The PDK used here is ASAP7 with modified .lib files: the timing, capacitance and power values were changed, while the .lef, .gds and wire RC files are unchanged. All results below are for the modified .lib, and differ from what the original PDK gives.

$ cat config.mk
export PLATFORM = asap7
export DESIGN_NAME = debounce_select
export DESIGN_NICKNAME = d
export VERILOG_FILES = /design/src/rtl/debounce_select.sv
export SDC_FILE = /design/constraint.sdc
export NUM_CORES = 1
export LEC_CHECK = 0
export ABC_CLOCK_PERIOD_IN_PS = 830
export BUFFER_PORTS_ARGS = -buffer_cell BUFx2_ASAP7_75t_R
export CORE_MARGIN = 1
export CORE_UTILIZATION = 48
export CORNER = TC
export DETAILED_ROUTE_END_ITERATION = 10
export PLACE_DENSITY_LB_ADDON = 0.1
export SLEW_MARGIN = 15
export SYNTH_ARGS = -nofsm -noshare
export SYNTH_HDL_FRONTEND = slang
export SYNTH_SLANG_ARGS = --single-unit
export TC_NLDM_LIB_FILES = /design/modified/asap7sc7p5t_AO_RVT_TT_nldm_211120.lib /design/modified/asap7sc7p5t_INVBUF_RVT_TT_nldm_220122.lib /design/modified/asap7sc7p5t_OA_RVT_TT_nldm_211120.lib /design/modified/asap7sc7p5t_SIMPLE_RVT_TT_nldm_211120.lib /design/modified/asap7sc7p5t_SEQ_RVT_TT_nldm_220123.lib
export TNS_END_PERCENT = 30
$ cat constraint.sdc
# times in ps, capacitances in fF
create_clock -name i_clk -period 830 [get_ports i_clk]
set_input_delay 166 -clock i_clk [delete_from_list [all_inputs] [get_ports i_clk]]
set_output_delay 166 -clock i_clk [all_outputs]
set_load 5 [all_outputs]
$ cat src/rtl/debounce_select.sv
// debounce_select: two bouncing push-buttons step a 2-bit demux select.
// Switch 1 steps the select up and switch 2 steps it down, both modulo 4.
//
// Ports:
//   i_clk          system clock, rising edge
//   i_rst          asynchronous active-high reset
//   i_switch_1     raw "step up" button, high = pressed
//   i_switch_2     raw "step down" button, high = pressed
//   o_sel0/o_sel1  registered select bits {o_sel1, o_sel0} = sel
//   o_switch_1_db  debounced level of i_switch_1
//   o_switch_2_db  debounced level of i_switch_2
//   o_sel_changed  one-cycle pulse, coincident with a new select value

// ---------------------------------------------------------------------
// debounce_select_chan: one switch channel.
// It synchronises the raw input, debounces it and flags presses.
//
// Ports:
//   i_clk    system clock
//   i_rst    asynchronous active-high reset
//   i_raw    raw asynchronous switch input
//   o_level  debounced stable level
//   o_press  high for one cycle, the first cycle o_level is seen high
// ---------------------------------------------------------------------
module debounce_select_chan #(
    parameter int DEBOUNCE_LIMIT = 250000
) (
    input  logic i_clk,
    input  logic i_rst,
    input  logic i_raw,
    output logic o_level,
    output logic o_press
);

    localparam int CW = $clog2(DEBOUNCE_LIMIT + 1);
    localparam logic [CW-1:0] LAST = CW'(DEBOUNCE_LIMIT - 1);
    localparam logic [CW-1:0] ONE  = CW'(1);

    logic          r_meta;
    logic          r_sync;
    logic          r_level;
    logic          r_level_d;
    logic [CW-1:0] r_cnt;

    logic          w_differ;
    logic          w_accept;

    // Two-flop synchroniser; only r_sync feeds the debouncer.
    always_ff @(posedge i_clk or posedge i_rst) begin
        if (i_rst) begin
            r_meta <= 1'b0;
            r_sync <= 1'b0;
        end else begin
            r_meta <= i_raw;
            r_sync <= r_meta;
        end
    end

    assign w_differ = (r_sync != r_level);
    assign w_accept = w_differ && (r_cnt == LAST);

    // The counter counts consecutive cycles in which the synchronised
    // value disagrees with the stable level. Any agreement clears it,
    // so a short glitch restarts the count from zero.
    always_ff @(posedge i_clk or posedge i_rst) begin
        if (i_rst) begin
            r_level <= 1'b0;
            r_cnt   <= '0;
        end else if (!w_differ) begin
            r_cnt   <= '0;
        end else if (w_accept) begin
            r_level <= r_sync;
            r_cnt   <= '0;
        end else begin
            r_cnt   <= r_cnt + ONE;
        end
    end

    // Delayed copy for rising-edge detection of the stable level.
    always_ff @(posedge i_clk or posedge i_rst) begin
        if (i_rst) begin
            r_level_d <= 1'b0;
        end else begin
            r_level_d <= r_level;
        end
    end

    assign o_level = r_level;
    assign o_press = r_level & ~r_level_d;

endmodule

// ---------------------------------------------------------------------
// debounce_select: top level.
// ---------------------------------------------------------------------
module debounce_select #(
    parameter int         DEBOUNCE_LIMIT = 250000,
    parameter logic [1:0] RESET_SEL      = 2'd0
) (
    input  logic i_clk,
    input  logic i_rst,
    input  logic i_switch_1,
    input  logic i_switch_2,
    output logic o_sel0,
    output logic o_sel1,
    output logic o_switch_1_db,
    output logic o_switch_2_db,
    output logic o_sel_changed
);

    logic       w_level_1;
    logic       w_level_2;
    logic       w_press_1;
    logic       w_press_2;
    logic       w_step_up;
    logic       w_step_dn;

    logic [1:0] r_sel;
    logic       r_changed;

    debounce_select_chan #(
        .DEBOUNCE_LIMIT(DEBOUNCE_LIMIT)
    ) u_chan_1 (
        .i_clk   (i_clk),
        .i_rst   (i_rst),
        .i_raw   (i_switch_1),
        .o_level (w_level_1),
        .o_press (w_press_1)
    );

    debounce_select_chan #(
        .DEBOUNCE_LIMIT(DEBOUNCE_LIMIT)
    ) u_chan_2 (
        .i_clk   (i_clk),
        .i_rst   (i_rst),
        .i_raw   (i_switch_2),
        .o_level (w_level_2),
        .o_press (w_press_2)
    );

    // Simultaneous presses cancel each other out.
    assign w_step_up = w_press_1 & ~w_press_2;
    assign w_step_dn = w_press_2 & ~w_press_1;

    always_ff @(posedge i_clk or posedge i_rst) begin
        if (i_rst) begin
            r_sel     <= RESET_SEL;
            r_changed <= 1'b0;
        end else begin
            r_changed <= w_step_up | w_step_dn;
            if (w_step_up) begin
                r_sel <= r_sel + 2'd1;
            end else if (w_step_dn) begin
                r_sel <= r_sel - 2'd1;
            end
        end
    end

    assign o_sel0        = r_sel[0];
    assign o_sel1        = r_sel[1];
    assign o_switch_1_db = w_level_1;
    assign o_switch_2_db = w_level_2;
    assign o_sel_changed = r_changed;

endmodule
$ cat asap7_excerpts/config.mk
# Some lines of asap7/config.mk
# The design's config.mk overrides what is set with ?=.
export DONT_USE_CELLS          = *x1p*_ASAP7* *xp*_ASAP7*
export DONT_USE_CELLS          += SDF* ICG*
export IO_PLACER_H             ?= M4
export IO_PLACER_V             ?= M5
export PLACE_DENSITY ?= 0.60
export MIN_ROUTING_LAYER       ?= M2
export MIN_CLK_ROUTING_LAYER   ?= M4
export MAX_ROUTING_LAYER       ?= M7
$ cat asap7_excerpts/tech.lef
# Some lines of asap7/lef/asap7_tech_1x_201209.lef
LAYER M1
  TYPE ROUTING ;
  DIRECTION VERTICAL ;
  PITCH 0.036 ;
  WIDTH 0.018 ;
END M1
LAYER M2
  TYPE ROUTING ;
  DIRECTION HORIZONTAL ;
  WIDTH 0.018 ;
  PITCH 0.045 0.036 ;
END M2
LAYER M3
  TYPE ROUTING ;
  DIRECTION VERTICAL ;
  PITCH 0.036 ;
  WIDTH 0.018 ;
END M3
LAYER M4
  TYPE ROUTING ;
  DIRECTION HORIZONTAL ;
  PITCH 0.048 ;
  WIDTH 0.024 ;
END M4
LAYER M5
  TYPE ROUTING ;
  DIRECTION VERTICAL ;
  PITCH 0.048 ;
  WIDTH 0.024 ;
END M5
LAYER M6
  TYPE ROUTING ;
  DIRECTION HORIZONTAL ;
  PITCH 0.064 ;
  WIDTH 0.032 ;
END M6
LAYER M7
  TYPE ROUTING ;
  DIRECTION VERTICAL ;
  PITCH 0.064 ;
  WIDTH 0.032 ;
  TYPE ROUTING ;
  DIRECTION VERTICAL ;
END M7
# Some lines of asap7/lef/asap7sc7p5t_28_R_1x_220121a.lef
SITE asap7sc7p5t
  CLASS CORE ;
  SIZE 0.054 BY 0.270 ;
END asap7sc7p5t
$ cat asap7_excerpts/setRC.tcl
# Some lines of asap7/setRC.tcl
# Resistance in kohm and capacitance in fF, per um of wire. Final timing uses extracted values instead.
set_layer_rc -layer M2 -resistance 4.62311E-02 -capacitance 1.84542E-01
set_layer_rc -layer M3 -resistance 3.63251E-02 -capacitance 1.53955E-01
set_layer_rc -layer M4 -resistance 2.03083E-02 -capacitance 1.89434E-01
set_layer_rc -layer M5 -resistance 1.93005E-02 -capacitance 1.71593E-01
set_layer_rc -layer M6 -resistance 1.18619E-02 -capacitance 1.76146E-01
set_layer_rc -layer M7 -resistance 1.25311E-02 -capacitance 1.47030E-01
set_wire_rc -signal -resistance 3.23151E-02 -capacitance 1.73323E-01
set_wire_rc -clock -resistance 5.13971E-02 -capacitance 1.44549E-01
$ cat asap7_excerpts/modified/cells.lib
/* modified .lib: these are not the original PDK's values */
/* An excerpt, not the whole library; the values are the modified ones that the flow read. It holds,
   for a selection of cell families, the type with the most total area after synthesis of run 1.
   Some cells of the worst setup path after layout of run 1 are included. Some of that path's arcs
   have their delay table, with only the index points near the path's slews and loads. The other
   tables are samples, cut to their first index points. Units and nominal conditions, the same in
   each file, are given once. Everything else is left out. */
/* /design/modified/asap7sc7p5t_AO_RVT_TT_nldm_211120.lib (modified) */
library (asap7sc7p5t_AO_RVT_TT_nldm_211120) {
  delay_model : table_lookup;
  capacitive_load_unit (1,ff);
  leakage_power_unit : "1pW";
  time_unit : "1ps";
  voltage_unit : "1V";
  nom_voltage : 0.7;
  lu_table_template (delay_template_7x7_x1) {
    variable_1 : input_net_transition;
    variable_2 : total_output_net_capacitance;
  }
  cell (AO31x2_ASAP7_75t_R) {
    area : 0.23328;
    leakage_power () {
      value : 244.981;
    }
    pin (Y) {
      direction : output;
      function : "(A1 * A2 * A3) + (B)";
      timing () {
        related_pin : "A1";
        timing_sense : positive_unate;
        timing_type : combinational;
        cell_rise (delay_template_7x7_x1) {
          index_1 ("5, 10, 20");
          index_2 ("1.44, 2.88");
          values ( \
            "29.0116, 34.1881", \
            "30.9106, 36.0765", \
            "35.1372, 40.2975" \
          );
        }
      }
    }
    pin (A1) {
      direction : input;
      capacitance : 1.07433;
      rise_capacitance : 1.06262;
      fall_capacitance : 1.07433;
    }
    pin (A2) {
      direction : input;
      capacitance : 1.00001;
      rise_capacitance : 1.00001;
      fall_capacitance : 0.99812;
    }
    pin (A3) {
      direction : input;
      capacitance : 0.990031;
      rise_capacitance : 0.990031;
      fall_capacitance : 0.987276;
    }
    pin (B) {
      direction : input;
      capacitance : 0.884422;
      rise_capacitance : 0.884422;
      fall_capacitance : 0.88323;
    }
  }
}
/* /design/modified/asap7sc7p5t_INVBUF_RVT_TT_nldm_220122.lib (modified) */
library (asap7sc7p5t_INVBUF_RVT_TT_nldm_211120) {
  lu_table_template (delay_template_7x7_x1) {
    variable_1 : input_net_transition;
    variable_2 : total_output_net_capacitance;
  }
  cell (BUFx2_ASAP7_75t_R) {
    area : 0.0729;
    pin (Y) {
      direction : output;
      function : "A";
      timing () {
        related_pin : "A";
        timing_sense : positive_unate;
        timing_type : combinational;
        cell_rise (delay_template_7x7_x1) {
          index_1 ("20, 40");
          index_2 ("1.44, 2.88, 5.76");
          values ( \
            "31.0908, 35.721, 44.1491", \
            "38.6807, 43.456, 51.9721" \
          );
        }
      }
    }
    pin (A) {
      direction : input;
      capacitance : 0.432766;
      rise_capacitance : 0.432766;
      fall_capacitance : 0.432726;
    }
  }
  cell (BUFx6f_ASAP7_75t_R) {
    area : 0.1458;
    leakage_power () {
      value : 286.49;
    }
    pin (Y) {
      direction : output;
      function : "A";
    }
    pin (A) {
      direction : input;
      capacitance : 0.974325;
      rise_capacitance : 0.973369;
      fall_capacitance : 0.974325;
    }
  }
  cell (INVx1_ASAP7_75t_R) {
    area : 0.04374;
    leakage_power () {
      value : 58.8326;
    }
    pin (Y) {
      direction : output;
      function : "!A";
      timing () {
        related_pin : "A";
        timing_sense : negative_unate;
        timing_type : combinational;
        cell_rise (delay_template_7x7_x1) {
          index_1 ("40, 80");
          index_2 ("1.44, 2.88, 5.76");
          values ( \
            "21.3196, 29.0832, 41.1608", \
            "28.967, 39.9029, 55.9492" \
          );
        }
      }
    }
    pin (A) {
      direction : input;
      capacitance : 0.756312;
      rise_capacitance : 0.756312;
      fall_capacitance : 0.755969;
    }
  }
}
/* /design/modified/asap7sc7p5t_OA_RVT_TT_nldm_211120.lib (modified) */
library (asap7sc7p5t_OA_RVT_TT_nldm_211120) {
  lu_table_template (delay_template_7x7_x1) {
    variable_1 : input_net_transition;
    variable_2 : total_output_net_capacitance;
  }
  cell (OAI21x1_ASAP7_75t_R) {
    area : 0.11664;
    leakage_power () {
      value : 162.499;
    }
    pin (Y) {
      direction : output;
      function : "(!A1 * !A2) + (!B)";
      timing () {
        related_pin : "A1";
        timing_sense : negative_unate;
        timing_type : combinational;
        cell_rise (delay_template_7x7_x1) {
          index_1 ("5, 10");
          index_2 ("0.72, 1.44");
          values ( \
            "11.0548, 14.1041", \
            "12.678, 15.7579" \
          );
        }
      }
    }
    pin (A1) {
      direction : input;
      capacitance : 1.17914;
      rise_capacitance : 1.17914;
      fall_capacitance : 1.16287;
    }
    pin (A2) {
      direction : input;
      capacitance : 1.00965;
      rise_capacitance : 1.00965;
      fall_capacitance : 1.00957;
    }
    pin (B) {
      direction : input;
      capacitance : 1.32573;
      rise_capacitance : 1.32346;
      fall_capacitance : 1.32573;
    }
  }
}
/* /design/modified/asap7sc7p5t_SIMPLE_RVT_TT_nldm_211120.lib (modified) */
library (asap7sc7p5t_SIMPLE_RVT_TT_nldm_211120) {
  lu_table_template (delay_template_7x7_x1) {
    variable_1 : input_net_transition;
    variable_2 : total_output_net_capacitance;
  }
  power_lut_template (power_template_7x7_x1) {
    variable_1 : input_transition_time;
    variable_2 : total_output_net_capacitance;
  }
  cell (AND3x1_ASAP7_75t_R) {
    area : 0.08748;
    leakage_power () {
      value : 114.866;
    }
    pin (Y) {
      direction : output;
      function : "(A * B * C)";
      timing () {
        related_pin : "A";
        timing_sense : positive_unate;
        timing_type : combinational;
        cell_rise (delay_template_7x7_x1) {
          index_1 ("5, 10");
          index_2 ("0.72, 1.44, 2.88");
          values ( \
            "25.6267, 30.0522, 37.6204", \
            "27.1428, 31.6236, 39.1049" \
          );
        }
      }
      internal_power () {
        related_pin : "C";
        rise_power (power_template_7x7_x1) {
          index_1 ("5, 10");
          index_2 ("0.72, 1.44");
          values ( \
            "0.0971113, 0.101347", \
            "0.0939179, 0.0979599" \
          );
        }
      }
    }
    pin (A) {
      direction : input;
      capacitance : 0.489497;
      rise_capacitance : 0.488955;
      fall_capacitance : 0.489497;
    }
    pin (B) {
      direction : input;
      capacitance : 0.459002;
      rise_capacitance : 0.459002;
      fall_capacitance : 0.449114;
    }
    pin (C) {
      direction : input;
      capacitance : 0.458401;
      rise_capacitance : 0.458401;
      fall_capacitance : 0.4476;
    }
  }
  cell (NAND2x1_ASAP7_75t_R) {
    area : 0.08748;
    leakage_power () {
      value : 96.7096;
    }
    pin (Y) {
      direction : output;
      function : "(!A) + (!B)";
      timing () {
        related_pin : "A";
        timing_sense : negative_unate;
        timing_type : combinational;
        cell_rise (delay_template_7x7_x1) {
          index_1 ("5, 10");
          index_2 ("0.72, 1.44, 2.88");
          values ( \
            "9.44316, 12.1406, 17.4017", \
            "11.0042, 13.7901, 19.0337" \
          );
        }
      }
      internal_power () {
        related_pin : "B";
        rise_power (power_template_7x7_x1) {
          index_1 ("5, 10");
          index_2 ("0.72, 1.44, 2.88");
          values ( \
            "0.20359, 0.211688, 0.218248", \
            "0.19558, 0.201926, 0.209265" \
          );
        }
      }
    }
    pin (A) {
      direction : input;
      capacitance : 0.901067;
      rise_capacitance : 0.901067;
      fall_capacitance : 0.868114;
    }
    pin (B) {
      direction : input;
      capacitance : 0.901201;
      rise_capacitance : 0.899847;
      fall_capacitance : 0.901201;
    }
  }
  cell (NOR3x1_ASAP7_75t_R) {
    area : 0.16038;
    leakage_power () {
      value : 59.0222;
    }
    pin (Y) {
      direction : output;
      function : "(!A * !B * !C)";
      timing () {
        related_pin : "A";
        timing_sense : negative_unate;
        timing_type : combinational;
        cell_rise (delay_template_7x7_x1) {
          index_1 ("5, 10, 20");
          index_2 ("0.72, 1.44, 2.88");
          values ( \
            "12.3705, 16.404, 24.2388", \
            "14.1886, 18.3339, 26.1106", \
            "17.4243, 22.1914, 30.0013" \
          );
        }
      }
    }
    pin (A) {
      direction : input;
      capacitance : 1.13162;
      rise_capacitance : 1.13162;
      fall_capacitance : 1.12897;
    }
    pin (B) {
      direction : input;
      capacitance : 1.09926;
      rise_capacitance : 1.05519;
      fall_capacitance : 1.09926;
    }
    pin (C) {
      direction : input;
      capacitance : 1.06227;
      rise_capacitance : 1.01355;
      fall_capacitance : 1.06227;
    }
  }
  cell (OR3x1_ASAP7_75t_R) {
    area : 0.08748;
    leakage_power () {
      value : 96.8108;
    }
    pin (Y) {
      direction : output;
      function : "(A) + (B) + (C)";
      timing () {
        related_pin : "A";
        timing_sense : positive_unate;
        timing_type : combinational;
        cell_rise (delay_template_7x7_x1) {
          index_1 ("5, 10, 20");
          index_2 ("0.72, 1.44");
          values ( \
            "15.5665, 19.147", \
            "17.5271, 21.1008", \
            "20.8908, 24.4732" \
          );
        }
      }
    }
    pin (A) {
      direction : input;
      capacitance : 0.479122;
      rise_capacitance : 0.479122;
      fall_capacitance : 0.477424;
    }
    pin (B) {
      direction : input;
      capacitance : 0.44798;
      rise_capacitance : 0.438812;
      fall_capacitance : 0.44798;
    }
    pin (C) {
      direction : input;
      capacitance : 0.448212;
      rise_capacitance : 0.438188;
      fall_capacitance : 0.448212;
    }
  }
  cell (TIEHIx1_ASAP7_75t_R) {
    area : 0.04374;
    leakage_power () {
      value : 0.640088;
    }
    pin (H) {
      direction : output;
      function : "1";
    }
  }
  cell (XOR2x2_ASAP7_75t_R) {
    area : 0.16038;
    leakage_power () {
      value : 246.474;
    }
    pin (Y) {
      direction : output;
      function : "(A * !B) + (!A * B)";
      timing () {
        related_pin : "A";
        timing_sense : positive_unate;
        timing_type : combinational;
        when : "!B";
        cell_rise (delay_template_7x7_x1) {
          index_1 ("5, 10");
          index_2 ("1.44, 2.88, 5.76");
          values ( \
            "32.9242, 38.508, 48.0777", \
            "34.6483, 40.2283, 49.7979" \
          );
        }
      }
    }
    pin (A) {
      direction : input;
      capacitance : 1.06817;
      rise_capacitance : 0.973411;
      fall_capacitance : 1.06817;
    }
    pin (B) {
      direction : input;
      capacitance : 1.12756;
      rise_capacitance : 1.12756;
      fall_capacitance : 1.11863;
    }
  }
}
/* /design/modified/asap7sc7p5t_SEQ_RVT_TT_nldm_220123.lib (modified) */
library (asap7sc7p5t_SEQ_RVT_TT_nldm_220123) {
  lu_table_template (delay_template_7x7) {
    variable_1 : input_net_transition;
    variable_2 : total_output_net_capacitance;
  }
  power_lut_template (passive_power_template_7x1) {
    variable_1 : input_transition_time;
  }
  cell (DFFASRHQNx1_ASAP7_75t_R) {
    area : 0.37908;
    leakage_power () {
      value : 176.019;
    }
    pin (QN) {
      direction : output;
      function : "IQN";
      timing () {
        related_pin : "CLK";
        timing_sense : non_unate;
        timing_type : rising_edge;
        cell_fall (delay_template_7x7) {
          index_1 ("20, 40, 80");
          index_2 ("2.88, 5.76");
          values ( \
            "91.8289, 108.887", \
            "99.0269, 116.09", \
            "109.467, 126.535" \
          );
        }
      }
    }
    pin (CLK) {
      direction : input;
      capacitance : 0.384206;
      rise_capacitance : 0.384206;
      fall_capacitance : 0.38271;
      internal_power () {
        when : "(!D * !RESETN * !SETN * !QN)";
        rise_power (passive_power_template_7x1) {
          index_1 ("5, 10");
          values ( \
            "0.245653, 0.242979" \
          );
        }
      }
    }
    pin (D) {
      direction : input;
      capacitance : 0.466194;
      rise_capacitance : 0.466194;
      fall_capacitance : 0.463767;
    }
    pin (RESETN) {
      direction : input;
      capacitance : 0.614026;
      rise_capacitance : 0.614026;
      fall_capacitance : 0.611979;
    }
    pin (SETN) {
      direction : input;
      capacitance : 0.895944;
      rise_capacitance : 0.894109;
      fall_capacitance : 0.895944;
    }
    ff (IQN,IQNN) {
      clear : "!SETN";
      clocked_on : "CLK";
      next_state : "!D";
      preset : "!RESETN";
    }
  }
}
The following results are with the modified .lib, not the original.
Yosys cells after proc, flatten, opt, wreduce, memory -nomap -nowiden. Cells that the tools add are included.

Register bits: 47. Bits of input ports: 4. Word-level logic and storage cells: 40.

Bitwise operators: 9. Multiplexer cells: 6. Reductions and logical operators: 5. Equality and inequality tests: 4. $add $sub $neg: 4.

Operators with widths (number): 18-bit two-way mux (4); 18-bit by 1-bit adder with 18-bit output (second input constant) (2); 18-bit == test (second input constant) (2); 1-bit bitwise AND (4); 2-bit two-way mux (2); 1-bit NOT (4); 2-bit AND reduction (2); 2-bit by 1-bit adder with 2-bit output (second input constant) (1); 1-bit logical AND (2); 1-bit != test (2); 2-bit nonzero test (1); 2-bit by 1-bit subtractor with 2-bit output (second input constant) (1); 1-bit bitwise OR (1).

Logic depth before layout (Yosys ltp). Gate-level depths: netlist of run 1.

Depth in word-level cells: 6. Mapped depth: 7. Depth with buffers taken out: 4.

Hierarchy. From an unflattened synthesis of run 1, not the netlist that was laid out.

Cell total of the unflattened synthesis: 227. Area, all modules: 36.027 um^2.

Modules (own cells, without submodules): debounce_select_chan (area an instance 16.709 um^2, seq. area each 8.340 um^2, cells each 104, times used 2); debounce_select (area an instance 2.610 um^2, seq. area each 1.137 um^2, cells each 19, times used 1).

Worst setup path after synthesis of run 1. Ideal clock, no wire load.

Kind: reg2reg. From: register u_chan_1.r_cnt[0]. To: register u_chan_1.r_cnt[13]. Slack: 472.8 ps. Path buffers: 3. Arrival time: 333.4 ps. Required time: 806.2 ps. Stages on the path, launching flop included: 8. Path through: DFFASRHQNx1 BUFx6f OR5x1 BUFx6f OR4x1 BUFx6f XOR2x2 AND2x4.

Longest elaborated chain between the ends: 4. Elaborated cells on any way between the ends: 5. Classes of those cells: add/sub: 1; eq/ne: 1; mux: 2; reduce/logical: 1.

Ends and longest elaborated chain: start: declaration (RTL line 43) `logic [CW-1:0] r_cnt;`; start signal: assignment (RTL line 75) `r_cnt <= r_cnt + ONE;`; parallel branches: the longest is 2 deep, another holds 18-bit by 1-bit adder with 18-bit output; 18-bit two-way mux * (RTL line 71) `end else if (w_accept) begin`; 18-bit two-way mux * (RTL line 69) `end else if (!w_differ) begin`.

Every way passes the cells marked *. A chain may end at the register's enable or synchronous reset.

Worst setup path in the final report of run 1.
From: register u_chan_2.r_level, in the netlist u_chan_2.o_level. To: output port o_switch_2_db.

RTL lines: start: declaration (RTL line 41) `logic r_level;`; start signal: assignment (RTL line 72) `r_level <= r_sync;`; end: declaration (RTL line 107) `output logic o_switch_2_db,`.

No word-level cell between the ends.

Use of the excerpt's cells after synthesis of run 1.
Cells by type: DFFASRHQNx1 (number 47, area of all instances 17.817 um^2); AND3x1 (number 24, area of all instances 2.100 um^2); NAND2x1 (number 17, area of all instances 1.487 um^2); OR3x1 (number 17, area of all instances 1.487 um^2); OAI21x1 (number 10, area of all instances 1.166 um^2); XOR2x2 (number 6, area of all instances 0.962 um^2); INVx1 (number 18, area of all instances 0.787 um^2); BUFx6f (number 4, area of all instances 0.583 um^2); BUFx2 (number 7, area of all instances 0.510 um^2); NOR3x1 (number 3, area of all instances 0.481 um^2); AO31x2 (number 2, area of all instances 0.467 um^2); TIEHIx1 (number 1, area of all instances 0.044 um^2); types not in the excerpt (18) (number 63, area of all instances 6.940 um^2); total (number 219, area of all instances 34.832 um^2).

Cell delays on the worst setup path of the routed design of run 1. Extracted parasitics: loads include the wires, and delays are computed at the effective capacitance, not at the whole load.

Kind: reg2out. Launch clock arrival: 75.5 ps.

Arc by arc: DFFASRHQNx1 (timing arc CLK->QN, edge in and out rise->fall, wire delay to the input 0.0 ps, input slew 50.4 ps, fanout 3, load 3.29 fF, cell delay 104.0 ps); INVx1 (timing arc A->Y, edge in and out fall->rise, wire delay to the input 0.2 ps, input slew 52.9 ps, fanout 4, load 2.66 fF, cell delay 31.1 ps); BUFx2 (timing arc A->Y, edge in and out rise->rise, wire delay to the input 0.3 ps, input slew 37.2 ps, fanout 1, load 5.11 fF, cell delay 48.7 ps).

Arrival time: 260.3 ps. Required time: 664.0 ps. Slack: 403.7 ps.

The following results are with the modified .lib, not the original.
==> results of run 1 <==
-- metrics by stage --
stage               hold WS (ps)  instance area [um2]   util  total power (W)  cells
global placement            59.2                 38.1  0.537        0.0000440    324
CTS                         51.9                 38.9  0.548        0.0000720    332
floorplan                   59.0                 36.8      -        0.0000435    265
detailed placement          60.3                 38.1  0.537        0.0000440    324
global route                53.6                 38.9  0.548        0.0000743    332
finish                      51.6                 38.9  0.548        0.0000711    332
-- state kept, by name, summed over array words and instances (netlist names) --
register            flops
u_chan_1.r_level_d      1
r_sel                   2
u_chan_2.r_sync         1
u_chan_2.r_meta         1
u_chan_2.r_level_d      1
u_chan_1.r_cnt         18
u_chan_1.r_sync         1
u_chan_1.r_meta         1
u_chan_2.r_cnt         18
o_sel_changed           1
u_chan_2.o_level        1
u_chan_1.o_level        1
-- worst reg2reg max path, stage by stage (launching register included) --
cell	delay, ps
DFFASRHQNx1	106
OR5x1	84
OR4x1	92
XOR2x2	77
AND2x4	23
-- cell usage after synthesis, types with 5 or more instances --
library cell   n  area share
DFFASRHQNx1   47        0.51
AND3x1        24       0.060
INVx1         18       0.023
NAND2x1       17       0.043
OR3x1         17       0.043
OAI21x1       10       0.033
OR2x2         10       0.025
OR4x1         10       0.029
AND2x2         8       0.020
BUFx2          7       0.015
OR5x1          6       0.020
XOR2x2         6       0.028
OA211x2        5       0.017
-- cell families after synthesis --
group	after synthesis
AND/OR/NAND/NOR	107
flip-flops	47
buffers and inverters	30
AO/OA/AOI/OAI	24
XOR/XNOR	10
other	1
-- power groups by stage --
| stage | registers (W) | clock network [W] | logic, W |
|---|---|---|---|
| 3_5_place_dp | 0.0000386 | 0 | 0.00000543 |
| 5_1_grt | 0.0000373 | 0.0000310 | 0.00000596 |
| 6_report | 0.0000372 | 0.0000285 | 0.00000541 |
| 2_1_floorplan | 0.0000383 | 0 | 0.00000523 |
| 3_3_place_gp | 0.0000386 | 0 | 0.00000544 |
| 4_1_cts | 0.0000372 | 0.0000294 | 0.00000546 |
-- layer usage --
layer  vias to the layer above  GRT usage  wire, um
M1                         802          -         -
M6                           0          0         0
M5                           0     0.0138         6
M3                          74      0.117       245
M7                           -          0         0
M4                           8     0.0169        34
M2                        1233      0.149       220
-- path summary, 6_finish.rpt --
kind	to	slack [ps]
worst min register to register	u_chan_2.r_sync$_DFF_PP0_	52
worst max register to register	u_chan_1.r_cnt[13]$_DFF_PP0_	437
max in group asynchronous	u_chan_1.r_cnt[15]$_DFF_PP0_	650
min in group asynchronous	r_sel[0]$_DFFE_PP0P_	135
worst min-delay path	u_chan_2.r_sync$_DFF_PP0_	52
worst max-delay path	o_switch_2_db	404
-- final cells by class --
type	count	area (um2)	area share
clock buffers	8	0.714	0.0184
well taps	62	1.81	0.0465
inverters	18	0.787	0.0203
flip-flops and latches	47	17.8	0.459
repair buffers	9	0.671	0.0173
multi-input cells	141	15.0	0.386
tie cells	47	2.06	0.0529
==> impl_metrics.csv, run 1 <==
group,metric,value,unit
power_and_ir_drop,cellInternalPower,0.0000484,W
critical_path,ff2ff_path_depth,4,
timing,rsz0062_at_grt,"no",
final_layout,fill_count,400,
floorplan,die_height,10.5,um
detailed_routing,routed_via_density,6.38,
worst_hold_path,worstHoldPathType,"reg2reg",
timing,finalSetupTns,0,ps
synth,yosys_warnings,1,
clocking,cts_tree,"built",
flow_run,max_cap_violations,0,
clocking,htree_levels,2,
synth,synthesis.instances,219,
floorplan,core,71.0,um2
synth,synth_compound_gate_area_share,0.0921,
final_layout,mostFrequentLayoutCells,"DFFASRHQNx1, TIEHIx1, AND3x1",
clocking,clk_path_buf_depth,2,
critical_path,critPathKind,"reg2out",
critical_path,cp.required,664,ps
clocking,cts_buffers,5,
synth,synth-adder-area-share,0,
power_and_ir_drop,switching_share,0.319,
critical_path,crit-reg2reg-launch,"u_chan_1.r_cnt[0]$_DFF_PP0_",
timing,finalSetupViolCount,0,
clocking,ctsResizeCount,0,
global_route,global_route.overflow_total,0,
floorplan,start_util,0.491,
critical_path,critical_path_depth,2,
power_and_ir_drop,p_switching,0.0000227,W
global_route,wire_length_of_the_first_global_routing_pass,876,um
detailed_routing,route.detailed.wl_per_inst,1.52,um
final_layout,ratio_of_cells_with_drive_above_1_in_the_final_layout,0.211,
critical_path,crit_path_cell_trace,"INVx1 -> BUFx2",
synth,synthXorXnorAreaFrac,0.0465,
synth,synth_seq_area_share,0.512,
power_and_ir_drop,pwr-share-comb,0.076,
global_route,grt_pass1_vias,1968,
floorplan,ios,9,
critical_path,critical_path_buf_inv_count,2,
critical_path,worstSetupEndpointType,"output pin",
critical_path,cp_slowest_cell,"DFFASRHQNx1",
clocking,cts-root-buf,"BUFx2",
power_and_ir_drop,total_leakage_power,22.6,nW
floorplan,die_w,10.5,um
timing,timing.final.crit_period,426,ps
detailed_routing,drt_first_iter_violations,135,
timing,final.setup_skew,6.80,ps
timing,slew-limit-headroom,0.481,
final_layout,layout.nets,273,
power_and_ir_drop,power_frac_seq,0.523,
clocking,clkLatencyLatePin,76,ps
critical_path,cp-start-kind,"flip-flop",
timing,timing.final.ws_setup,404,ps
synth,synthesis.area_per_instance,0.159,um2
final_layout,layout-area-overhead-vs-synth,11.6,%
final_layout,antenna_cells_inserted,0,
detailed_routing,num_vias,2117,
global_route,grt_max_degree,48,
timing,hold_violations,0,
floorplan,design.die.area,111,um2
place,dp_hpwl,350,um
floorplan,placement_rows,31,
synth,ys_dominant_reg_cell,"DFFASRHQNx1",
detailed_routing,post_detailed_route_drc_marker_count,0,
global_route,grtUsageTotal,0.0607,
power_and_ir_drop,ir_worst_vdd,0.555,mV
worst_hold_path,hold_crit_start,"u_chan_2.r_meta$_DFF_PP0_",
clocking,worst_setup_hold_path_clk_slew,50,ps
synth,synthSimpleGateAreaFrac,0.292,
critical_path,timing.critical_path.arrival,260,ps
synth,synth_comb_area_leader,"simple AND/OR/NAND/NOR gates",
clocking,number_of_clock_sinks,47,
place,place.port_buffers,8,
place,detailedPlace.worstSlack,442,ps
synth,async_flop_share,1.00,
synth,mappedNetlistArea,34.8,um2
critical_path,slowest_delay,104,ps
critical_path,top_cell_family_by_delay_on_the_critical_path,"flip-flops",
power_and_ir_drop,power_per_cell_area,1830,mW/mm2
timing,final_min_period_over_clock_period,0.514,
detailed_routing,drt-total-wl,506,um
clocking,cts_setup_buffers,0,
detailed_routing,drt_pass1_iterations,2,
worst_hold_path,worstHoldPathCells,1,
synth,synth.ff_latch_count,47,
timing,max_slew.worst_pin.slew,166,ps
timing,max_freq,2350,MHz
synth,yosysUniqueCellTypes,30,
clocking,cts_hold_buffers,0,
timing,maxSlewViolCount,0,
critical_path,critPathMaxFanout,4,
critical_path,cp-startpoint,"u_chan_2.o_level$_DFFE_PP0P_",
place,finalWeightedCongestion,0.532,
power_and_ir_drop,pwr-share-clk,0.401,
status,run_status,"finished, final reports clean",
detailed_routing,antenna_left,0,
(Power assumes the default switching activity.)
==> inputs of run 2 (changes only) <==
Settings changed: ABC_CLOCK_PERIOD_IN_PS 830 to 440.
Clock period 830 ps to 440 ps, I/O delays scaled along.
The following results are with the modified .lib, not the original.
==> run 2 against run 1 <==
  * Power increased by 86%
  * Flip-flop and latch count unchanged
  * Highest routed layer unchanged
  * Die area unchanged
  * Critical endpoint is now u_chan_1.r_cnt[13]$_DFF_PP0_
  * Worst setup slack got worse by 360 ps
  * Clock skew rose by 0.36 ps
  * Combinational power rose by 96%
  * Clock power grew 81%
  * Critical path type is now reg2reg
==> impl_metrics.csv, run 2 (synthesis results as in run 1) <==
group,metric,value,unit
power_and_ir_drop,power_per_cell_area,3390,mW/mm2
critical_path,worstSetupEndpointType,"flip-flop",
global_route,wire_length_of_the_first_global_routing_pass,843,um
clocking,clkLatencyLatePin,77,ps
final_layout,antenna_cells_inserted,0,
floorplan,placement_rows,31,
final_layout,reg.largest.list,"u_chan_1.r_cnt x18, u_chan_2.r_cnt x18, r_sel x2",
place,dp_hpwl,362,um
detailed_routing,route.detailed.wl_per_inst,1.50,um
timing,timing.final.crit_period,395,ps
clocking,worst_setup_hold_path_clk_slew,53,ps
timing,final_min_period_over_clock_period,0.898,
final_layout,final_cells,335,
worst_hold_path,worstHoldPathType,"in2async",
floorplan,die_height,10.5,um
detailed_routing,drt_first_iter_violations,48,
clocking,cts_buffers,5,
power_and_ir_drop,pwr-share-clk,0.391,
timing,hold_violations,0,
power_and_ir_drop,p_switching,0.0000435,W
flow_run,max_cap_violations,0,
floorplan,die_w,10.5,um
global_route,global_route.overflow_total,0,
timing,finalSetupViolCount,0,
critical_path,cp-start-kind,"flip-flop",
clocking,clk_path_buf_depth,2,
final_layout,fill_count,386,
power_and_ir_drop,switching_share,0.328,
timing,max_freq,2530,MHz
power_and_ir_drop,total_leakage_power,22.9,nW
critical_path,crit-reg2reg-launch,"u_chan_1.r_cnt[0]$_DFF_PP0_",
final_layout,mostFrequentLayoutCells,"DFFASRHQNx1, TIEHIx1, AND3x1",
place,place.port_buffers,8,
critical_path,ff2ff_path_depth,4,
timing,rsz0062_at_grt,"no",
power_and_ir_drop,cellInternalPower,0.0000890,W
detailed_routing,drt_pass1_iterations,4,
status,run_status,"finished, final reports clean",
final_layout,layout-area-overhead-vs-synth,12.3,%
timing,maxSlewViolCount,0,
clocking,cts_tree,"built",
detailed_routing,post_detailed_route_drc_marker_count,0,
clocking,htree_levels,2,
critical_path,critPathMaxFanout,10,
power_and_ir_drop,power_frac_seq,0.529,
power_and_ir_drop,pwr-share-comb,0.080,
floorplan,core,71.0,um2
critical_path,cp.required,504,ps
global_route,grt_max_degree,39,
detailed_routing,num_vias,2091,
detailed_routing,routed_via_density,6.24,
timing,final.setup_skew,7.17,ps
detailed_routing,drt-total-wl,504,um
timing,finalSetupTns,0,ps
floorplan,design.die.area,111,um2
critical_path,critPathKind,"reg2reg",
global_route,grtUsageTotal,0.0589,
critical_path,regToRegEndpoint,"u_chan_1.r_cnt[13]$_DFF_PP0_",
place,placedCellCount,325,
critical_path,timing.critical_path.arrival,459,ps
clocking,ctsResizeCount,0,
power_and_ir_drop,ir_worst_vdd,1.27,mV
place,finalWeightedCongestion,0.547,
timing,slew-limit-headroom,0.686,
floorplan,ios,9,
critical_path,setup.reg_to_reg.worst_slack,45,ps
final_layout,layout.nets,276,
detailed_routing,antenna_left,0,
timing,max_slew.worst_pin.slew,100,ps
global_route,grt_pass1_vias,1858,
floorplan,start_util,0.491,
clocking,cts-root-buf,"BUFx2",
final_layout,ratio_of_cells_with_drive_above_1_in_the_final_layout,0.216,
clocking,number_of_clock_sinks,47,
-- run 2: cell types whose count changed in the layout (fill, tap and decap cells not counted) --
cell    delta
BUFx6f     +1
INVx1      +1
INVx2      +1
-- run 2: layer usage --
metal | vias to the layer above | routed length, um | global-route usage
M1 | 810 | - | -
M2 | 1196 | 227 | 0.145
M4 | 7 | 33 | 0.0180
M5 | 0 | 6 | 0.0138
M6 | 0 | 0 | 0
M7 | - | 0 | 0
M3 | 78 | 236 | 0.112
-- run 2: stage by stage --
step           setup WS (ps)  total power, W  utilization  hold slack, ps  area, um2
2_1_floorplan           82.8       0.0000820            -            59.0       36.8
3_3_place_gp            54.7       0.0000831        0.540            59.5       38.3
3_5_place_dp            51.2       0.0000832        0.540            59.4       38.3
4_1_cts                 45.7        0.000134        0.549           0.428       39.0
5_1_grt                 33.2        0.000139        0.551            10.7       39.1
6_report                44.9        0.000132        0.551            14.6       39.1
-- run 2: timing repair --
| item | 4_1_cts | 5_1_grt |
|---|---|---|
| endpoints found under the setup margin | 0 | 0 |
| setup buffers | 0 | 0 |
| endpoints found under the hold margin | 0 | 2 |
| hold buffers | 0 | 2 |
-- run 2: layout make-up --
type                       count  area [um2]  area share
sequential                    47        17.8       0.456
multi-input combinational    141        15.0       0.384
tie                           47        2.06      0.0526
tap                           62        1.81      0.0462
timing repair buffer          12       0.962      0.0246
inverter                      18       0.787      0.0201
clock buffer                   6       0.569      0.0145
clock inverter                 2       0.102     0.00261
-- run 2: worst max-delay path by stage --
stage | startpoint | endpoint | slack [ps]
6_report | u_chan_1.r_cnt[0]$_DFF_PP0_ | u_chan_1.r_cnt[13]$_DFF_PP0_ | 45
5_1_grt | u_chan_1.r_cnt[0]$_DFF_PP0_ | u_chan_1.r_cnt[13]$_DFF_PP0_ | 33
4_1_cts | u_chan_1.r_cnt[0]$_DFF_PP0_ | u_chan_1.r_cnt[13]$_DFF_PP0_ | 46
3_5_place_dp | u_chan_1.r_cnt[0]$_DFF_PP0_ | u_chan_1.r_cnt[13]$_DFF_PP0_ | 51
3_3_place_gp | u_chan_1.r_cnt[0]$_DFF_PP0_ | u_chan_1.r_cnt[13]$_DFF_PP0_ | 55
2_1_floorplan | u_chan_1.r_cnt[0]$_DFF_PP0_ | u_chan_1.r_cnt[13]$_DFF_PP0_ | 83
-- run 2: power by group through the flow --
stage	sequential, W	clock [W]	combinational (W)
finish	0.0000701	0.0000517	0.0000106
floorplan	0.0000722	0	0.00000984
detailed placement	0.0000728	0	0.0000104
CTS	0.0000701	0.0000532	0.0000104
global route	0.0000703	0.0000574	0.0000116
global placement	0.0000728	0	0.0000103
-- run 2: critical path, cell delays in order, from the launching register on --
cell	delay, ps
DFFASRHQNx1	108
OR5x1	84
OR4x1	91
XOR2x2	76
AND2x4	23
==> inputs of run 3 (changes only) <==
Settings changed: CORE_UTILIZATION 48 to 25.
The following results are with the modified .lib, not the original.
==> run 3 against run 2 <==
  * Final area increased by 1.5%
  * Worst hold slack worse by 7.5 ps
  * Largest cell class unchanged
  * Critical path type unchanged
  * Sequential power rose by 0.6%
  * First-iteration DRC count shrank 2.1%
  * Via count rose by 0.33%
  * Cell count grew 6.6%
  * Flip-flop and latch count unchanged
==> impl_metrics.csv, run 3 (synthesis results as in run 1) <==
group,metric,value,unit
flow_run,max_cap_violations,0,
place,finalWeightedCongestion,0.506,
clocking,clk_path_buf_depth,2,
timing,slew-limit-headroom,0.374,
timing,timing.final.ws_setup,84.3,ps
worst_hold_path,worstHoldPathType,"in2reg",
detailed_routing,wire_length_on_m3,281,um
power_and_ir_drop,ir_worst_vdd,1.10,mV
critical_path,ff2ff_path_depth,5,
critical_path,cp.required,501,ps
timing,max_slew.worst_pin.slew,200,ps
global_route,grt_max_degree,48,
floorplan,core,137,um2
clocking,cts_tree,"built",
timing,final.setup_skew,4.27,ps
critical_path,timing.critical_path.arrival,416,ps
floorplan,die_w,13.8,um
final_layout,fill_count,656,
detailed_routing,wl_m4,22,um
clocking,htree_levels,2,
floorplan,ios,9,
floorplan,die_height,13.8,um
critical_path,critical_path_depth,5,
final_layout,mostFrequentLayoutCells,"DFFASRHQNx1, TIEHIx1, AND3x1",
clocking,cts-root-buf,"BUFx4",
final_layout,antenna_cells_inserted,0,
clocking,cts_buffers,5,
timing,rsz0062_at_grt,"no",
critical_path,worstSetupEndpointType,"flip-flop",
global_route,grtUsageTotal,0.0410,
clocking,number_of_clock_sinks,47,
floorplan,placement_rows,43,
place,detailedPlace.worstSlack,88.2,ps
detailed_routing,num_vias,2098,
global_route,global_route.overflow_total,0,
power_and_ir_drop,total_leakage_power,22.9,nW
worst_hold_path,worstHoldPathCells,1,
critical_path,critPathKind,"reg2reg",
place,place.port_buffers,8,
critical_path,top_cell_family_by_delay_on_the_critical_path,"simple AND/OR/NAND/NOR gates",
place,dp_hpwl,411,um
detailed_routing,antenna_left,0,
detailed_routing,post_detailed_route_drc_marker_count,0,
clocking,worst_setup_hold_path_clk_slew,33,ps
detailed_routing,drt_pass1_iterations,2,
detailed_routing,m2Wirelength,287,um
detailed_routing,drt_first_iter_violations,47,
timing,finalSetupTns,0,ps
floorplan,start_util,0.255,
clocking,clkLatencyLatePin,80,ps
final_layout,ratio_of_cells_with_drive_above_1_in_the_final_layout,0.218,
final_layout,layout.nets,276,
critical_path,crit_path_cell_trace,"OR5x1 -> OR4x1 -> BUFx3 -> OAI21x1 -> OA211x2",
critical_path,cp-start-kind,"flip-flop",
final_layout,reg.largest.list,"u_chan_1.r_cnt x18, u_chan_2.r_cnt x18, r_sel x2",
timing,timing.final.crit_period,356,ps
timing,hold_ws,7.18,ps
final_layout,layout-area-overhead-vs-synth,13.9,%
critical_path,cp_slowest_cell,"DFFASRHQNx1",
global_route,wire_length_of_the_first_global_routing_pass,976,um
detailed_routing,routed_via_density,5.88,
clocking,cts_setup_buffers,0,
power_and_ir_drop,power_per_cell_area,3340,mW/mm2
timing,maxSlewViolCount,0,
global_route,grt_pass1_vias,1941,
timing,final_min_period_over_clock_period,0.808,
floorplan,design.die.area,191,um2
detailed_routing,route.detailed.wl_per_inst,1.69,um
timing,finalSetupViolCount,0,
timing,hold_violations,0,
timing,max_freq,2810,MHz
critical_path,critical_path_buf_inv_count,1,
status,run_status,"finished, final reports clean",
critical_path,slowest_delay,102,ps
critical_path,critPathMaxFanout,7,
detailed_routing,drt-total-wl,604,um
-- run 3: final cells by class --
cell class / instances / area, um2 / area share
tie cells: 47 / 2.06 / 0.0518
inverters: 18 / 0.802 / 0.0202
multi-input cells: 141 / 15.0 / 0.378
clock buffers: 6 / 0.583 / 0.0147
repair buffers: 12 / 0.919 / 0.0231
flip-flops and latches: 47 / 17.8 / 0.449
well taps: 86 / 2.51 / 0.0632
-- run 3: layer usage --
metal	track usage	vias to the layer above	share of wire
M1	-	806	-
M2	0.0994	1253	0.48
M3	0.0752	30	0.47
M4	0.0144	9	0.036
M5	0.0131	0	0.020
M6	0	0	0
M7	0	-	0
-- run 3: metrics by stage --
stage	cell area (um2)	utilization	total power, W	instances
finish	39.7	0.290	0.000132	357
global route	39.7	0.290	0.000141	357
CTS	39.6	0.290	0.000136	356
detailed placement	39.0	0.286	0.0000833	350
global placement	39.0	0.286	0.0000833	350
floorplan	36.8	-	0.0000820	265
-- run 3: worst paths after layout --
kind | from | to | slack [ps]
worst max-delay path | u_chan_1.r_cnt[6]$_DFF_PP0_ | u_chan_1.r_cnt[14]$_DFF_PP0_ | 84
worst min-delay path | i_switch_2 | u_chan_2.r_meta$_DFF_PP0_ | 7
worst max register to register | u_chan_1.r_cnt[6]$_DFF_PP0_ | u_chan_1.r_cnt[14]$_DFF_PP0_ | 84
worst min register to register | u_chan_1.r_meta$_DFF_PP0_ | u_chan_1.r_sync$_DFF_PP0_ | 59
max in group asynchronous | i_rst | u_chan_2.r_cnt[8]$_DFF_PP0_ | 349
min in group asynchronous | i_rst | u_chan_1.r_cnt[14]$_DFF_PP0_ | 41
-- run 3: report_power, final --
part / leakage, nW / internal, W / switching [W] / total (W)
sequential: 4.17 / 0.0000683 / 0.00000219 / 0.0000705
combinational: 18.3 / 0.00000324 / 0.00000713 / 0.0000104
clock: 0.466 / 0.0000180 / 0.0000336 / 0.0000516
-- run 3: repair_timing --
action,in CTS,in global routing
gates resized for setup,0,0
hold endpoints to repair,0,1
hold buffers,0,1
